### config.mk
export PLATFORM = ihp-sg13g2
export DESIGN_NAME = tick_rr_sched_flat
export DESIGN_NICKNAME = d
export VERILOG_FILES = /design/src/rtl/tick_sched_pkg.sv /design/src/rtl/tick_rr_sched_if.sv /design/src/rtl/rr_pick.sv /design/src/rtl/tick_rr_sched.sv /design/src/flat_wrapper.sv
export SDC_FILE = /design/constraint.sdc
export NUM_CORES = 1
export LEC_CHECK = 0
export CAP_MARGIN = 20
export CORE_MARGIN = 30
export CORE_UTILIZATION = 66
export CTS_CLUSTER_DIAMETER = 50
export DETAILED_ROUTE_END_ITERATION = 8
export DONT_BUFFER_PORTS = 1
export PLACE_DENSITY_LB_ADDON = 0.08
export SLEW_MARGIN = 40
export SYNTH_ARGS = -nofsm -noshare
export SYNTH_HDL_FRONTEND = slang
export SYNTH_SLANG_ARGS = --single-unit
export TNS_END_PERCENT = 1
### constraint.sdc
create_clock -name clk -period 1.6 [get_ports clk]
set_input_delay 0.08 -clock clk [delete_from_list [all_inputs] [get_ports clk]]
set_output_delay 0.08 -clock clk [all_outputs]
set_load 0.005 [all_outputs]
### src/rtl/tick_sched_pkg.sv
// Package for tick_rr_sched: FSM state type, idle-counter width and the id-width helper.
// Shared by the interface, the round-robin picker and the top.
package tick_sched_pkg;

  typedef enum logic {
    ST_STOP = 1'b0,
    ST_RUN  = 1'b1
  } state_t;

  localparam int unsigned IDLE_CNT_W = 16;

  // Width of a requester index; never below 1 bit.
  function automatic int unsigned id_w(input int unsigned n);
    return (n < 2) ? 1 : $clog2(n);
  endfunction

endpackage

### src/rtl/tick_rr_sched_if.sv
// Interface bundling the tick scheduler's control, config and grant signals.
// Ports (seen from the scheduler, modport slave):
//   en         in   run/stop level for the tick counter
//   cfg_valid  in   new period offered
//   cfg_period in   new period P (tick every P+1 cycles)
//   cfg_ready  out  period accepted when cfg_valid & cfg_ready
//   req        in   per-requester level requests
//   tick       out  combinational tick strobe
//   gnt        out  registered one-hot grant pulse
//   gnt_vld    out  registered, |gnt
//   gnt_id     out  registered index of the granted requester
//   busy       out  registered run indication
//   idle_cnt   out  idle-tick counter (only with TICK_SCHED_IDLE_CNT_EN)
// Modport master is the requester/configuration side.
interface tick_rr_sched_if
  import tick_sched_pkg::*;
#(
  parameter int unsigned N_REQ = 4,
  parameter int unsigned CNT_W = 8
) ();

  localparam int unsigned ID_W = id_w(N_REQ);

  logic             en;
  logic             cfg_valid;
  logic [CNT_W-1:0] cfg_period;
  logic             cfg_ready;
  logic [N_REQ-1:0] req;
  logic             tick;
  logic [N_REQ-1:0] gnt;
  logic             gnt_vld;
  logic [ID_W-1:0]  gnt_id;
  logic             busy;
`ifdef TICK_SCHED_IDLE_CNT_EN
  logic [IDLE_CNT_W-1:0] idle_cnt;

  modport master (
    output en, cfg_valid, cfg_period, req,
    input  cfg_ready, tick, gnt, gnt_vld, gnt_id, busy, idle_cnt
  );

  modport slave (
    input  en, cfg_valid, cfg_period, req,
    output cfg_ready, tick, gnt, gnt_vld, gnt_id, busy, idle_cnt
  );
`else
  modport master (
    output en, cfg_valid, cfg_period, req,
    input  cfg_ready, tick, gnt, gnt_vld, gnt_id, busy
  );

  modport slave (
    input  en, cfg_valid, cfg_period, req,
    output cfg_ready, tick, gnt, gnt_vld, gnt_id, busy
  );
`endif

endinterface

### src/rtl/rr_pick.sv
// Combinational round-robin picker.
// Searches req starting at index ptr, wrapping modulo N_REQ, and returns the
// first set bit.
// Ports:
//   req     in   N_REQ  request vector
//   ptr     in   ID_W   index with highest priority (0..N_REQ-1)
//   onehot  out  N_REQ  one-hot of the chosen requester (0 when none)
//   id      out  ID_W   index of the chosen requester (0 when none)
//   any     out  1      some request was set
module rr_pick
  import tick_sched_pkg::*;
#(
  parameter int unsigned N_REQ = 4,
  parameter int unsigned ID_W  = id_w(N_REQ)
) (
  input  logic [N_REQ-1:0] req,
  input  logic [ID_W-1:0]  ptr,
  output logic [N_REQ-1:0] onehot,
  output logic [ID_W-1:0]  id,
  output logic             any
);

  always_comb begin
    logic [ID_W-1:0] idx;
    idx    = '0;
    onehot = '0;
    id     = '0;
    any    = 1'b0;
    for (int unsigned i = 0; i < N_REQ; i++) begin
      idx = ID_W'((32'(ptr) + i) % N_REQ);
      if (!any && req[idx]) begin
        any         = 1'b1;
        onehot[idx] = 1'b1;
        id          = idx;
      end
    end
  end

endmodule

### src/rtl/tick_rr_sched.sv
// Periodic tick generator with round-robin sharing of each tick among N_REQ
// requesters (at most one grant per tick), plus the period load handshake.
// Optional feature macro: TICK_SCHED_IDLE_CNT_EN adds bus.idle_cnt, a saturating
// count of ticks that found no request (cleared on a config accept).
// Ports:
//   clk  in  clock
//   rst  in  synchronous active-high reset
//   bus  tick_rr_sched_if.slave: en, cfg_valid/cfg_period/cfg_ready, req, tick,
//        gnt, gnt_vld, gnt_id, busy (and idle_cnt when enabled)
module tick_rr_sched
  import tick_sched_pkg::*;
#(
  parameter int unsigned N_REQ      = 4,
  parameter int unsigned CNT_W      = 8,
  parameter int unsigned PERIOD_RST = 3
) (
  input logic            clk,
  input logic            rst,
  tick_rr_sched_if.slave bus
);

  localparam int unsigned ID_W = id_w(N_REQ);

  state_t           state;
  logic [CNT_W-1:0] cnt;
  logic [CNT_W-1:0] cur_period;
  logic [ID_W-1:0]  rr_ptr;

  logic             tick_int;
  logic             cfg_ready_int;
  logic             cfg_acc;
  logic             grant_ok;
  logic [N_REQ-1:0] pick_onehot;
  logic [ID_W-1:0]  pick_id;
  logic             pick_any;
  logic [ID_W-1:0]  next_ptr;

  assign tick_int      = (state == ST_RUN) && (cnt == cur_period);
  // Running: a new period is only taken at a period boundary.
  assign cfg_ready_int = (state == ST_STOP) || tick_int;
  assign cfg_acc       = bus.cfg_valid && cfg_ready_int;
  // The edge that stops the counter never grants, even on a tick.
  assign grant_ok      = tick_int && bus.en;

  assign bus.tick      = tick_int;
  assign bus.cfg_ready = cfg_ready_int;

  rr_pick #(
    .N_REQ (N_REQ),
    .ID_W  (ID_W)
  ) u_pick (
    .req    (bus.req),
    .ptr    (rr_ptr),
    .onehot (pick_onehot),
    .id     (pick_id),
    .any    (pick_any)
  );

  assign next_ptr = (pick_id == ID_W'(N_REQ - 1)) ? '0 : pick_id + ID_W'(1);

  always_ff @(posedge clk) begin
    if (rst) begin
      state       <= ST_STOP;
      cnt         <= '0;
      cur_period  <= CNT_W'(PERIOD_RST);
      rr_ptr      <= '0;
      bus.gnt     <= '0;
      bus.gnt_vld <= 1'b0;
      bus.gnt_id  <= '0;
      bus.busy    <= 1'b0;
    end else begin
      // busy follows the state with one cycle of lag.
      bus.busy    <= (state == ST_RUN);
      bus.gnt     <= '0;
      bus.gnt_vld <= 1'b0;
      bus.gnt_id  <= '0;

      if (grant_ok && pick_any) begin
        bus.gnt     <= pick_onehot;
        bus.gnt_vld <= 1'b1;
        bus.gnt_id  <= pick_id;
        rr_ptr      <= next_ptr;
      end

      unique case (state)
        ST_STOP: begin
          cnt <= '0;
          if (bus.en) state <= ST_RUN;
        end
        ST_RUN: begin
          if (!bus.en) begin
            state <= ST_STOP;
            cnt   <= '0;
          end else if (tick_int) begin
            cnt <= '0;
          end else begin
            cnt <= cnt + CNT_W'(1);
          end
        end
      endcase

      // A load restarts the period from zero; overrides the counter update above.
      if (cfg_acc) begin
        cur_period <= bus.cfg_period;
        cnt        <= '0;
      end
    end
  end

`ifdef TICK_SCHED_IDLE_CNT_EN
  always_ff @(posedge clk) begin
    if (rst) begin
      bus.idle_cnt <= '0;
    end else if (cfg_acc) begin
      bus.idle_cnt <= '0;
    end else if (grant_ok && (bus.req == '0) && (bus.idle_cnt != '1)) begin
      bus.idle_cnt <= bus.idle_cnt + IDLE_CNT_W'(1);
    end
  end
`endif

endmodule

### src/flat_wrapper.sv
// flat-port wrapper written by rule: the top's interface ports become plain ports
module tick_rr_sched_flat import tick_sched_pkg::*;
#(
  parameter int unsigned N_REQ      = 4,
  parameter int unsigned CNT_W      = 8,
  parameter int unsigned PERIOD_RST = 3
)
  (clk, rst, bus_en, bus_cfg_valid, bus_cfg_period, bus_req, bus_cfg_ready, bus_tick, bus_gnt, bus_gnt_vld, bus_gnt_id, bus_busy);
  tick_rr_sched_if #(.N_REQ(N_REQ), .CNT_W(CNT_W)) bus_i ();
  input logic clk;
  input logic rst;
  input wire logic [$bits(bus_i.en)-1:0] bus_en;
  input wire logic [$bits(bus_i.cfg_valid)-1:0] bus_cfg_valid;
  input wire logic [$bits(bus_i.cfg_period)-1:0] bus_cfg_period;
  input wire logic [$bits(bus_i.req)-1:0] bus_req;
  output wire logic [$bits(bus_i.cfg_ready)-1:0] bus_cfg_ready;
  output wire logic [$bits(bus_i.tick)-1:0] bus_tick;
  output wire logic [$bits(bus_i.gnt)-1:0] bus_gnt;
  output wire logic [$bits(bus_i.gnt_vld)-1:0] bus_gnt_vld;
  output wire logic [$bits(bus_i.gnt_id)-1:0] bus_gnt_id;
  output wire logic [$bits(bus_i.busy)-1:0] bus_busy;
  assign bus_i.en = bus_en;
  assign bus_i.cfg_valid = bus_cfg_valid;
  assign bus_i.cfg_period = bus_cfg_period;
  assign bus_i.req = bus_req;
  assign bus_cfg_ready = bus_i.cfg_ready;
  assign bus_tick = bus_i.tick;
  assign bus_gnt = bus_i.gnt;
  assign bus_gnt_vld = bus_i.gnt_vld;
  assign bus_gnt_id = bus_i.gnt_id;
  assign bus_busy = bus_i.busy;
  tick_rr_sched #(.N_REQ(N_REQ), .CNT_W(CNT_W), .PERIOD_RST(PERIOD_RST)) u_core (.clk(clk), .rst(rst), .bus(bus_i));
endmodule
# After elaboration in Yosys (flattened, before gate mapping)
# Cells that the tools add are included.
[totals]
reg_bits = 27
in_bits = 16
out_inout_bits = 10
wordCells = 79
[classes]
n_addsub = 5
n_lt_le_gt_ge = 8
eq_ne = 2
n_mux = 34
bitwise_logic = 5
reduce_logical = 17
[ops]
columns = ["op", "n"]
rows = [
  ["4-bit two-way mux", 4],
  ["8-bit two-way mux", 2],
  ["8-bit case mux with 2 select lines", 1],
  ["1-bit two-way mux", 14],
  ["2-bit by 3-bit less-than comparator with 1-bit output, second input constant", 4],
  ["4-bit bitwise OR", 3],
  ["1-bit logical AND", 11],
  ["2-bit two-way mux", 5],
  ["8-bit by 1-bit adder with 8-bit output, second input constant", 1],
  ["1-bit binary-select mux with 2-bit select", 4],
  ["1-bit demux with 2-bit select", 4],
  ["8-bit equality test", 1],
  ["2-bit by 1-bit greater-or-equal comparator with 1-bit output, second input constant", 4],
  ["2-bit by 1-bit adder with 2-bit output, second input constant", 2],
  ["2-bit adder, second input constant", 2],
  ["2-bit OR reduction", 2],
  ["1-bit logical NOT", 3],
  ["2-bit equality test, second input constant", 1],
  ["1-bit inverter", 2],
  ["1-bit logical OR", 1],
]

# Longest topological paths before layout
# Gate-level depths: netlist of run 1.
[depth]
word_depth = 15
depth_mapped = 7
mapped_depth_nobuf = 5

# Hierarchy
# A second synthesis of run 1 with hierarchy kept.
[hier_totals]
hier_cells = 186
hier_area_um2 = 2962.9
[modules_own_cells]
columns = ["module", "instances", "cells_per_inst", "area_per_inst_um2", "seq_area_each_um2"]
rows = [
  ["tick_rr_sched", 1, 155, 2659.9, 1322.7],
  ["rr_pick", 1, 31, 303.0, 0.0],
]

# Worst setup path after synthesis of run 1
# No wires, ideal clock.
[synth_path]
path_kind = "flip-flop to flip-flop"
start = "register u_core.cnt[0]"
end = "register u_core.cur_period[5]"
setup_ns = 0.122
arrival_time_ns = 0.912
t_required_ns = 1.478
slack_ns = 0.566
path_stages_with_launch = 8
path_buffers = 2
synth_period_minus_slack_ns = 1.034
cell_sequence = "dfrbpq_1 -> xnor2_1 -> nand4_1 -> or2_1 -> buf_4 -> buf_4 -> or2_1 -> nand4_1"
[synth_via]
elab_chain_cells = 4
[synth_lines]
columns = ["item", "line_no", "text"]
rows = [
  ["from (decl)", "tick_rr_sched.sv:25", "logic [CNT_W-1:0] cnt;"],
  ["from (signal assigned)", "tick_rr_sched.sv:97", "cnt <= cnt + CNT_W'(1);"],
  ["8-bit equality test", "tick_rr_sched.sv:38", "assign tick_int = (state == ST_RUN) && (cnt == cur_period);"],
  ["1-bit logical AND", "tick_rr_sched.sv:38", ""],
  ["1-bit logical OR", "tick_rr_sched.sv:40", "assign cfg_ready_int = (state == ST_STOP) || tick_int;"],
  ["1-bit logical AND", "tick_rr_sched.sv:41", "assign cfg_acc = bus.cfg_valid && cfg_ready_int;"],
  ["to (signal assigned)", "tick_rr_sched.sv:65", "cur_period <= CNT_W'(PERIOD_RST);"],
  ["to (signal assigned)", "tick_rr_sched.sv:104", "cur_period <= bus.cfg_period;"],
  ["to (decl)", "tick_rr_sched.sv:26", "logic [CNT_W-1:0] cur_period;"],
]
# No other way between the ends.
# A chain may end at the register's enable or synchronous reset.

# Worst setup path after layout of run 1
[layout_path]
start = "register u_core.cnt[0]"
end = "output port bus_tick"
[layout_via]
elab_chain_cells = 2
[layout_lines]
columns = ["item", "line_no", "text"]
rows = [
  ["8-bit equality test", "tick_rr_sched.sv:38", ""],
  ["1-bit logical AND", "tick_rr_sched.sv:38", ""],
  ["to (decl)", "flat_wrapper.sv:17", "output wire logic [$bits(bus_i.tick)-1:0] bus_tick;"],
]
# No other way between the ends.

==> results.yml, run 1 <==
place:
  port_buffers: 0
  gp_congestion: 0.525
  dp.final_hpwl_mm: 3.81
synth:
  synth_cells: 170
  yosysTopAreaCellShare: 0.485
  yosysWarnings: 1
  synth.distinct_cells: 26
  yosys-top-cells-area: "dfrbpq_1 (48%), nand3_1 (7.3%), xnor2_1 (5.9%), nand4_1 (5.6%), nor2_1 (5.6%)"
  yosysMostFrequentCell: "dfrbpq_1"
  synth_ff_type: "dfrbpq_1"
  synth_top_area_cell: "dfrbpq_1"
  syn-cell-area_mm2: 0.00273
  syn_avg_cell_area_um2: 16.1
  synth-seq-cells: 27
  yosysSeqAreaShare: 0.485
  synthTopCellsByCount: "dfrbpq_1 (27), nand3_1 (22), nor2_1 (21), nand4_1 (14), xnor2_1 (11)"
status:
  status: "finished clean"
routing:
  top_layer: "Metal4"
  viasPerCell: 6.07
  firstDrtPassIters: 4
  postRouteAntennaNets: 0
  drtIter0Drc: 54
  wl_metal3_mm: 2.20
  route.vias.total: 1244
  drc_errors: 0
  wl_per_cell_um: 22.9
  totalWireLength_mm: 4.70
  dr_wl_metal4_um: 71
  wl_metal2_mm: 2.43
sta:
  maxSlewViolCount: 0
  fin_crit_ns: 1.30
  finalCritPeriodShare: 0.810
  worst_pin_slew_ns: 0.354
  max_freq_mhz: 772
  rsz0062_at_grt: "false"
  hold_viol_final: 0
  slew_headroom: 0.859
  drv_fanout: 0
  fin_tns_setup_ns: 0
  clock_skew_ns: 0.0123
  finalSetupViolations: 0
grt:
  antenna_found_initial: 0
  grt_pass1_wl_mm: 7.68
  grt_pass1_vias: 1217
  grt_util_all_layers: 0.0434
  grt.overflow.total: 0
  grt_max_degree: 10
floorplan:
  core_mm2: 0.00386
  initial_core_util: 0.707
  design.portCount: 26
  rows: 16
  taps: 0
  die_area_mm2: 0.0155
  die_w_um: 124
  die_h_um: 124
worst_setup_path:
  arrival_ns: 1.22
  start_kind: "flop"
  worst_ep_required_time_ns: 1.52
  cp_max_fo: 7
  criticalPathCategory: "flop to output port"
  cp-end-kind: "output port"
pwr:
  irDropWorstVdd_v: 0.00188
  power.total_uw: 1190
  leakagePower_uw: 0.0676
  p_per_area_mw_per_mm2: 398
finish:
  insertedDiodeCount: 0
  area_growth_pct: 9.77
  drive_gt1_frac: 0.0390
  nNetsFinal: 222
clocking:
  cts_max_level: 2
  cts.clk_slew.worst_paths_ns: 0.06
  clkLatencyLatePin_ns: 0.20
  cts-root-buf: "buf_2"
  numClockSinks: 27
  cts_buffers: 5
  cts_buffer_depth: 2
  ctsResizeCount: 0
  cts_tree: "built"
min_path:
  min_path_type: "input pin to flop"
flow_run:
  cap_violations: 0
-- cell families after synthesis --
kind of cell | synth area share
AND/OR/NAND/NOR | 0.312
flip-flops | 0.485
AO/OA/AOI/OAI | 0.0618
buffers and inverters | 0.0459
XOR/XNOR | 0.0798
multiplexers | 0.0133
other | 0.00266
-- what timing repair did --
action,CTS,global route
endpoints found under the hold margin,4,0
endpoints found under the setup margin,0,0
setup buffers,0,0
hold buffers,3,0
-- stage by stage --
step	std cells	area [um^2]	setup slack [ns]	hold WS (ns)	utilization
floorplan	196	2920	0.566	0.167	-
global placement	196	2900	0.444	0.140	0.750
detailed placement	196	2900	0.415	0.138	0.750
CTS	205	3000	0.291	0.0135	0.776
global route	205	3000	0.183	0.0139	0.776
finish	205	3000	0.304	0.0191	0.776
-- routing by layer --
metal / vias to the layer above / track usage
Metal4: 0 / 0
Metal1: 651 / -
Metal5: - / 0
Metal2: 562 / 0.110
Metal3: 31 / 0.0678
-- critical path, cell delays in order (launching register included) --
cell	delay, ns
dfrbpq_1	0.27
xnor2_1	0.12
nand4_1	0.16
or2_1	0.21
buf_1	0.15
nor2_1	0.11
-- report_power, final --
| part | total [uW] | internal (uW) | switching [uW] |
|---|---|---|---|
| Clock | 187 | 64.7 | 122 |
| Combinational | 74.1 | 30.8 | 43.3 |
| Sequential | 930 | 919 | 10.9 |
-- flip-flops by register name, summed over array words and instances (netlist names) --
signal / count
u_core.state: 1
u_core.bus.gnt: 4
u_core.rr_ptr: 2
u_core.bus.gnt_id: 2
u_core.cur_period: 8
u_core.cnt: 8
u_core.bus.gnt_vld: 1
u_core.bus.busy: 1
-- placed cells by master (no fill, tap or decap), drive strengths merged --
master | synthesis | layout
nand2b | 2 | 2
buf | 9 | 14
o21ai | 7 | 7
dfrbpq | 27 | 27
a21oi | 4 | 4
nand3 | 22 | 22
nand2 | 5 | 5
and2 | 2 | 2
a221oi | 3 | 3
tiehi | 1 | 27
xor2 | 4 | 4
and4 | 1 | 1
nor3 | 7 | 7
mux2 | 2 | 2
or2 | 10 | 10
a21o | 2 | 2
dlygate4sd3 | 0 | 3
nor4 | 1 | 1
xnor2 | 11 | 11
nand4 | 14 | 14
nor2b | 8 | 8
inv | 7 | 8
nor2 | 21 | 21
-- final timing paths --
kind	start	cells after the start	slack, ns	endpoint
min reg2reg	u_core.cnt[7]	2	0.36	u_core.cnt[7]
max reg2reg	u_core.cnt[0]	5	0.40	u_core.bus.gnt[3]
max	u_core.cnt[0]	5	0.30	bus_tick
min	bus_req[2]	2	0.02	u_core.bus.gnt[2]
-- area by class of cell --
type | count | area, um^2
clock buffers | 5 | 45.4
clock inverters | 1 | 5.44
fillers | 160 | 865
inverters | 7 | 38.1
multi-input cells | 126 | 1270
flip-flops and latches | 27 | 1320
tie cells | 27 | 196
repair buffers | 12 | 114
Power figures use the tool's default switching activity.
==> run 2, diff against run 1 <==
--- a/config.mk
+++ b/config.mk
@@ -7,7 +7,7 @@
 export LEC_CHECK = 0
 export CAP_MARGIN = 20
 export CORE_MARGIN = 30
-export CORE_UTILIZATION = 66
+export CORE_UTILIZATION = 61
 export CTS_CLUSTER_DIAMETER = 50
 export DETAILED_ROUTE_END_ITERATION = 8
 export DONT_BUFFER_PORTS = 1
==> constraint.sdc (replaced) <==
create_clock -name clk -period 1.27 [get_ports clk]
set_input_delay 0.0635 -clock clk [delete_from_list [all_inputs] [get_ports clk]]
set_output_delay 0.0635 -clock clk [all_outputs]
set_load 0.005 [all_outputs]
==> run 2 against run 1 <==
  * Combinational power increased by 33%
  * Non-clock buffer count increased by 7
  * Clock-buffer cell count unchanged
  * Highest routed layer unchanged
==> results.yml, run 2 (same netlist as run 1, synthesis figures left out) <==
worst_setup_path:
  crit_slowest_cell: "dfrbpq_1"
  cp_cell_sequence: "xnor2_1, nand4_1, or2_2, buf_1, buf_1, nand4_1, nand4_1"
  path_common_cell: "nand4_1"
  arrival_ns: 1.29
  cp_max_fo: 6
  start_kind: "flop"
  worst_ep_required_time_ns: 1.36
  max_stage_delay_ns: 0.23
  criticalPathCategory: "flop to flop"
  cp-end-kind: "flop"
place:
  gp_congestion: 0.480
  dp_cells: 198
  placed_area_mm2: 0.00291
  dp.final_hpwl_mm: 3.90
  port_buffers: 0
sta:
  drv_fanout: 0
  max_freq_mhz: 838
  clock_skew_ns: 0.0148
  hold_viol_final: 0
  slew_headroom: 0.883
  fin_crit_ns: 1.19
  finalCritPeriodShare: 0.939
  finalSetupViolations: 0
  worst_pin_slew_ns: 0.293
  maxSlewViolCount: 0
floorplan:
  die_h_um: 127
  die_area_mm2: 0.0161
  design.portCount: 26
  initial_core_util: 0.641
  core_mm2: 0.00426
  rows: 17
  taps: 0
  die_w_um: 127
clocking:
  clkLatencyLatePin_ns: 0.21
  cts_tree: "built"
  numClockSinks: 27
  cts-root-buf: "buf_2"
  cts_max_level: 2
  cts_buffer_depth: 2
  cts_buffers: 5
  cts.clk_slew.worst_paths_ns: 0.08
pwr:
  irDropWorstVdd_v: 0.00378
  p_per_area_mw_per_mm2: 495
  leakagePower_uw: 0.0868
grt:
  grt.overflow.total: 0
  grt_max_degree: 10
  antenna_found_initial: 0
  grt_util_all_layers: 0.0439
  grt_pass1_vias: 1229
  grt_pass1_wl_mm: 7.89
finish:
  layout_common_cells: "tiehi (27), nand3_1 (22), nor2_1 (20)"
  regArea_mm2: 0.00134
  layout_commonest_cell: "tiehi"
  drive_gt1_frac: 0.0896
  num-fill-cells: 194
  fin_area_mm2: 0.00309
  multi_input_comb_area_mm2: 0.00128
  nNetsFinal: 229
  area_growth_pct: 13.3
  final-instance-count-excl-fill: 212
  insertedDiodeCount: 0
  reg.largest.list: "u_core.cnt: 8 flops, u_core.cur_period: 8 flops, u_core.bus.gnt: 4 flops"
routing:
  drtIter0Drc: 99
  viasPerCell: 6.02
  postRouteAntennaNets: 0
  wl_per_cell_um: 23.5
  drc_errors: 0
  firstDrtPassIters: 4
  totalWireLength_mm: 4.99
  route.vias.total: 1277
status:
  status: "finished clean"
flow_run:
  cap_violations: 0
min_path:
  min_path_type: "input pin to flop"
run 2: path summary, 6_finish.rpt:
| kind | depth (start not counted) | end | slack [ns] | start |
|---|---|---|---|---|
| worst min-delay path | 2 | u_core.cur_period[1] | 0.006 | bus_cfg_period[1] |
| worst max register to register | 7 | u_core.cur_period[3] | 0.08 | u_core.cur_period[6] |
| worst min register to register | 1 | u_core.cnt[0] | 0.32 | u_core.cnt[0] |
| worst max-delay path | 7 | u_core.cur_period[3] | 0.08 | u_core.cur_period[6] |
run 2: final cells by class:
cell class                      instances  share of cell area
Multi-Input combinational cell        126               0.414
Sequential cell                        27               0.433
Clock buffer                            5              0.0147
Tie cell                               27              0.0634
Timing Repair Buffer                   19              0.0616
Inverter                                7              0.0123
Clock inverter                          1             0.00176
run 2: worst max-delay path: cells and delay by family (launching register included):
kind	cells	cell delay [ns]
xor gates and xnor gates	1	0.11
buffers and inverters	2	0.20
and+or+nand+nor	4	0.52
DFF	1	0.23
run 2: repair_timing:
item | CTS | global route
endpoints found under the setup margin | 2 | 8
resized for setup | 3 | 9
setup buffers | 0 | 3
hold buffers | 5 | 0
endpoints found under the hold margin | 7 | 0
pin swaps | 0 | 3
run 2: power breakdown:
part           internal (uW)  switching [uW]  total [uW]
clock                   81.9             174         256
sequential              1160            14.9        1170
combinational           43.3            55.6        98.8
total                   1280             244        1530
run 2: stage by stage:
| stage | hold WS (ns) | TNS, ns | setup WS (ns) | util | total power [uW] |
|---|---|---|---|---|---|
| floorplan | 0.151 | 0 | 0.236 | - | 1270 |
| global placement | 0.123 | 0 | 0.128 | 0.684 | 1280 |
| detailed placement | 0.126 | 0 | 0.0910 | 0.684 | 1280 |
| CTS | 0.00750 | 0 | 0.00874 | 0.716 | 1530 |
| global route | 0.00646 | -0.0195 | -0.0166 | 0.726 | 1570 |
| finish | 0.00572 | 0 | 0.0773 | 0.726 | 1530 |
run 2: routing by layer:
metal	vias up	global-route usage	routed length, um	share of wire
Metal2	575	0.120	2810	0.56
Metal5	-	0	0	0
Metal4	0	0.000288	148	0.030
Metal1	662	-	-	-
Metal3	40	0.0624	2030	0.41
==> run 3, diff against run 2 <==
--- a/config.mk
+++ b/config.mk
@@ -7,7 +7,7 @@
 export LEC_CHECK = 0
 export CAP_MARGIN = 20
 export CORE_MARGIN = 30
-export CORE_UTILIZATION = 61
+export CORE_UTILIZATION = 62
 export CTS_CLUSTER_DIAMETER = 50
 export DETAILED_ROUTE_END_ITERATION = 8
 export DONT_BUFFER_PORTS = 1
@@ -15,5 +15,6 @@
 export SLEW_MARGIN = 40
 export SYNTH_ARGS = -nofsm -noshare
 export SYNTH_HDL_FRONTEND = slang
+export SYNTH_HIERARCHICAL = 1
 export SYNTH_SLANG_ARGS = --single-unit
 export TNS_END_PERCENT = 1
==> run 3 against run 2 <==
  * Flip-flop and latch count did not move
  * Via count rose by 22%
  * Clock skew rose by 0.0055 ns
  * Design area rose by 9.2%
  * Routed wire length rose by 28%
  * Critical path type unchanged
  * Register-to-register slack got worse by 0.04 ns
  * Die area rose by 3.6%
  * Clock-buffer cell count did not move
  * Setup slack got worse by 0.040 ns
  * Power rose by 3.2%
==> results.yml, run 3 <==
finish:
  fin_util: 0.723
  reg.largest.list: "u_core/cnt: 8 flops, u_core/cur_period: 8 flops, u_core/bus.gnt: 4 flops"
  fin_area_mm2: 0.00338
  layout_common_cells: "tiehi (27), dfrbpq_1 (21), nand4_1 (16), buf_1 (16), and2_1 (14)"
  nNetsFinal: 249
  area_growth_pct: 14.0
  layout_commonest_cell: "tiehi"
  final-instance-count-excl-fill: 232
  insertedDiodeCount: 0
  num-fill-cells: 224
  drive_gt1_frac: 0.0862
clocking:
  numClockSinks: 27
  cts.clk_slew.worst_paths_ns: 0.09
  cts_tree: "built"
  clkLatencyLatePin_ns: 0.23
  cts-root-buf: "buf_2"
  cts_buffer_depth: 2
  cts_max_level: 2
  cts_buffers: 5
grt:
  grt.overflow.total: 0
  grt_pass1_wl_mm: 9.48
  grt_max_degree: 18
  grt_pass1_vias: 1436
  grt_util_all_layers: 0.0522
  antenna_found_initial: 0
pwr:
  swShare: 0.177
  pwr-share-seq: 0.742
  switchingPower_uw: 279
  power_frac_comb: 0.091
  leakagePower_uw: 0.0952
  irDropWorstVdd_v: 0.00519
  p_per_area_mw_per_mm2: 467
  clock_power_share: 0.167
  p_int_uw: 1300
synth:
  synthTopCellsByCount: "dfrbpq_1 (27), nand4_1 (16), and2_1 (14), nor3_1 (11), xnor2_1 (11)"
  synth.distinct_cells: 28
  syn_avg_cell_area_um2: 15.9
  synth_top_area_cell: "dfrbpq_1"
  synth_cells: 186
  yosysSeqAreaShare: 0.446
  yosysTopAreaCellShare: 0.446
  synth-seq-cells: 27
  syn-cell-area_mm2: 0.00296
  yosys-top-cells-area: "dfrbpq_1 (45%), nand4_1 (5.9%), xnor2_1 (5.4%), and2_1 (4.3%), nand3b_1 (3.4%)"
  synth_ff_type: "dfrbpq_1"
  yosysWarnings: 5
  yosysMostFrequentCell: "dfrbpq_1"
worst_setup_path:
  r2r_cells: 6
  worst_ep_required_time_ns: 1.36
  crit_slowest_cell: "dfrbpq_1"
  cp_max_fo: 7
  criticalPathCategory: "flop to flop"
  r2r-end: "u_core/bus.gnt[0]"
  rrSetupSlack_ns: 0.04
  path_delay_family: "simple AND/OR/NAND/NOR gates"
  crit_buf_inv: 2
  start_kind: "flop"
  arrival_ns: 1.33
  worstReg2RegStart: "u_core/cur_period[3]"
  cp_cell_sequence: "xnor2_1, nand4_1, buf_2, buf_1, nor4_2, and2_1"
  max_stage_delay_ns: 0.25
  cp-end-kind: "flop"
place:
  placed_area_mm2: 0.00318
  dp_cells: 218
  dp_slack_ns: 0.0225
  dp.final_hpwl_mm: 4.74
  port_buffers: 0
  gp_congestion: 0.521
floorplan:
  die_area_mm2: 0.0167
  taps: 0
  initial_core_util: 0.634
  die_h_um: 129
  core_mm2: 0.00467
  die_w_um: 129
  rows: 18
  design.portCount: 26
routing:
  dr_wl_metal4_um: 513
  drtIter0Drc: 195
  wl_metal3_mm: 2.42
  firstDrtPassIters: 4
  postRouteAntennaNets: 0
  route.vias.total: 1561
  totalWireLength_mm: 6.36
  top_layer: "Metal5"
  wl_metal2_mm: 3.41
  wl_per_cell_um: 27.4
  drc_errors: 0
  viasPerCell: 6.73
sta:
  worst_pin_slew_ns: 0.340
  max_freq_mhz: 811
  drv_fanout: 0
  slew_headroom: 0.864
  finalCritPeriodShare: 0.971
  hold_ws_ns: 0.00737
  fin_crit_ns: 1.23
  maxSlewViolCount: 0
  clock_skew_ns: 0.0203
  hold_viol_final: 0
  fin_ws_ns: 0.0374
  finalSetupViolations: 0
  rsz0062_at_grt: "true"
flow_run:
  cap_violations: 0
status:
  status: "finished clean"
min_path:
  min_to: "u_core/cur_period[5]"
  min_path_type: "input pin to flop"
  min_path_cells: 2
  min_from: "bus_cfg_period[5]"
-- run 3: metrics by stage --
| step | setup TNS, ns | power (uW) |
|---|---|---|
| after floorplan | 0 | 1290 |
| after global placement | 0 | 1300 |
| after detailed placement | 0 | 1310 |
| after CTS | 0 | 1560 |
| after global routing | -0.0370 | 1620 |
| final | 0 | 1580 |
-- run 3: what timing repair did --
item                       CTS  global route
pin swaps                    2             5
resized for setup            1             8
setup buffers                0             2
setup endpoints to repair   11            24
hold buffers                 4             2
hold endpoints to repair     6             2
-- run 3: power by group through the flow --
stage	registers (uW)	logic [uW]	clock network (uW)
4_1_cts	1170	127	272
6_report	1170	144	263
2_1_floorplan	1190	98.5	0
3_3_place_gp	1190	112	0
5_1_grt	1170	155	296
3_5_place_dp	1190	117	0
-- run 3: worst reg2reg max path: cells and delay by family (launching register included) --
family        cells  stage delay, ns
xor+xnor          1            0.13
buf+inv           2            0.21
flops             1            0.25
simple gates      3            0.52
-- run 3: routing by layer --
layer | GRT usage | up-vias
Metal1 | - | 746
Metal4 | 0.00458 | 2
Metal2 | 0.142 | 724
Metal3 | 0.0709 | 89
Metal5 | 0 | -
-- run 3: area by class of cell --
| class | instances | area, um^2 | share of cell area |
|---|---|---|---|
| multi-input cells | 139 | 1510 | 0.447 |
| flip-flops and latches | 27 | 1330 | 0.395 |
| repair buffers | 25 | 241 | 0.0715 |
| tie cells | 27 | 196 | 0.0580 |
| clock buffers | 5 | 45.4 | 0.0134 |
| inverters | 8 | 45.4 | 0.0134 |
| clock inverters | 1 | 5.44 | 0.00161 |
-- run 3: worst max-delay path by stage --
| stage | endpoint | cells after the start | slack, ns | from |
|---|---|---|---|---|
| finish | u_core/bus.gnt[0] | 6 | 0.04 | u_core/cur_period[3] |
| global route | bus_cfg_ready | 5 | -0.03 | u_core/cur_period[4] |
| CTS | u_core/cnt[5] | 6 | 0.02 | u_core/cur_period[5] |
| detailed placement | u_core/bus.gnt[3] | 5 | 0.02 | u_core/cnt[3] |
| global placement | u_core/bus.gnt_id[0] | 5 | 0.06 | u_core/cur_period[4] |
| floorplan | u_core/rr_ptr[0] | 4 | 0.15 | u_core/cnt[4] |
-- run 3: cell families (layout without fill, tap and decap cells) --
logic type,count (synthesis),in the layout,synth area share
simple gates,96,96,0.328
flops,27,27,0.446
compound gates,25,25,0.0851
buf+inv,19,39,0.0478
xor+xnor,16,16,0.0784
mux,2,2,0.0122
other cells,1,27,0.00245
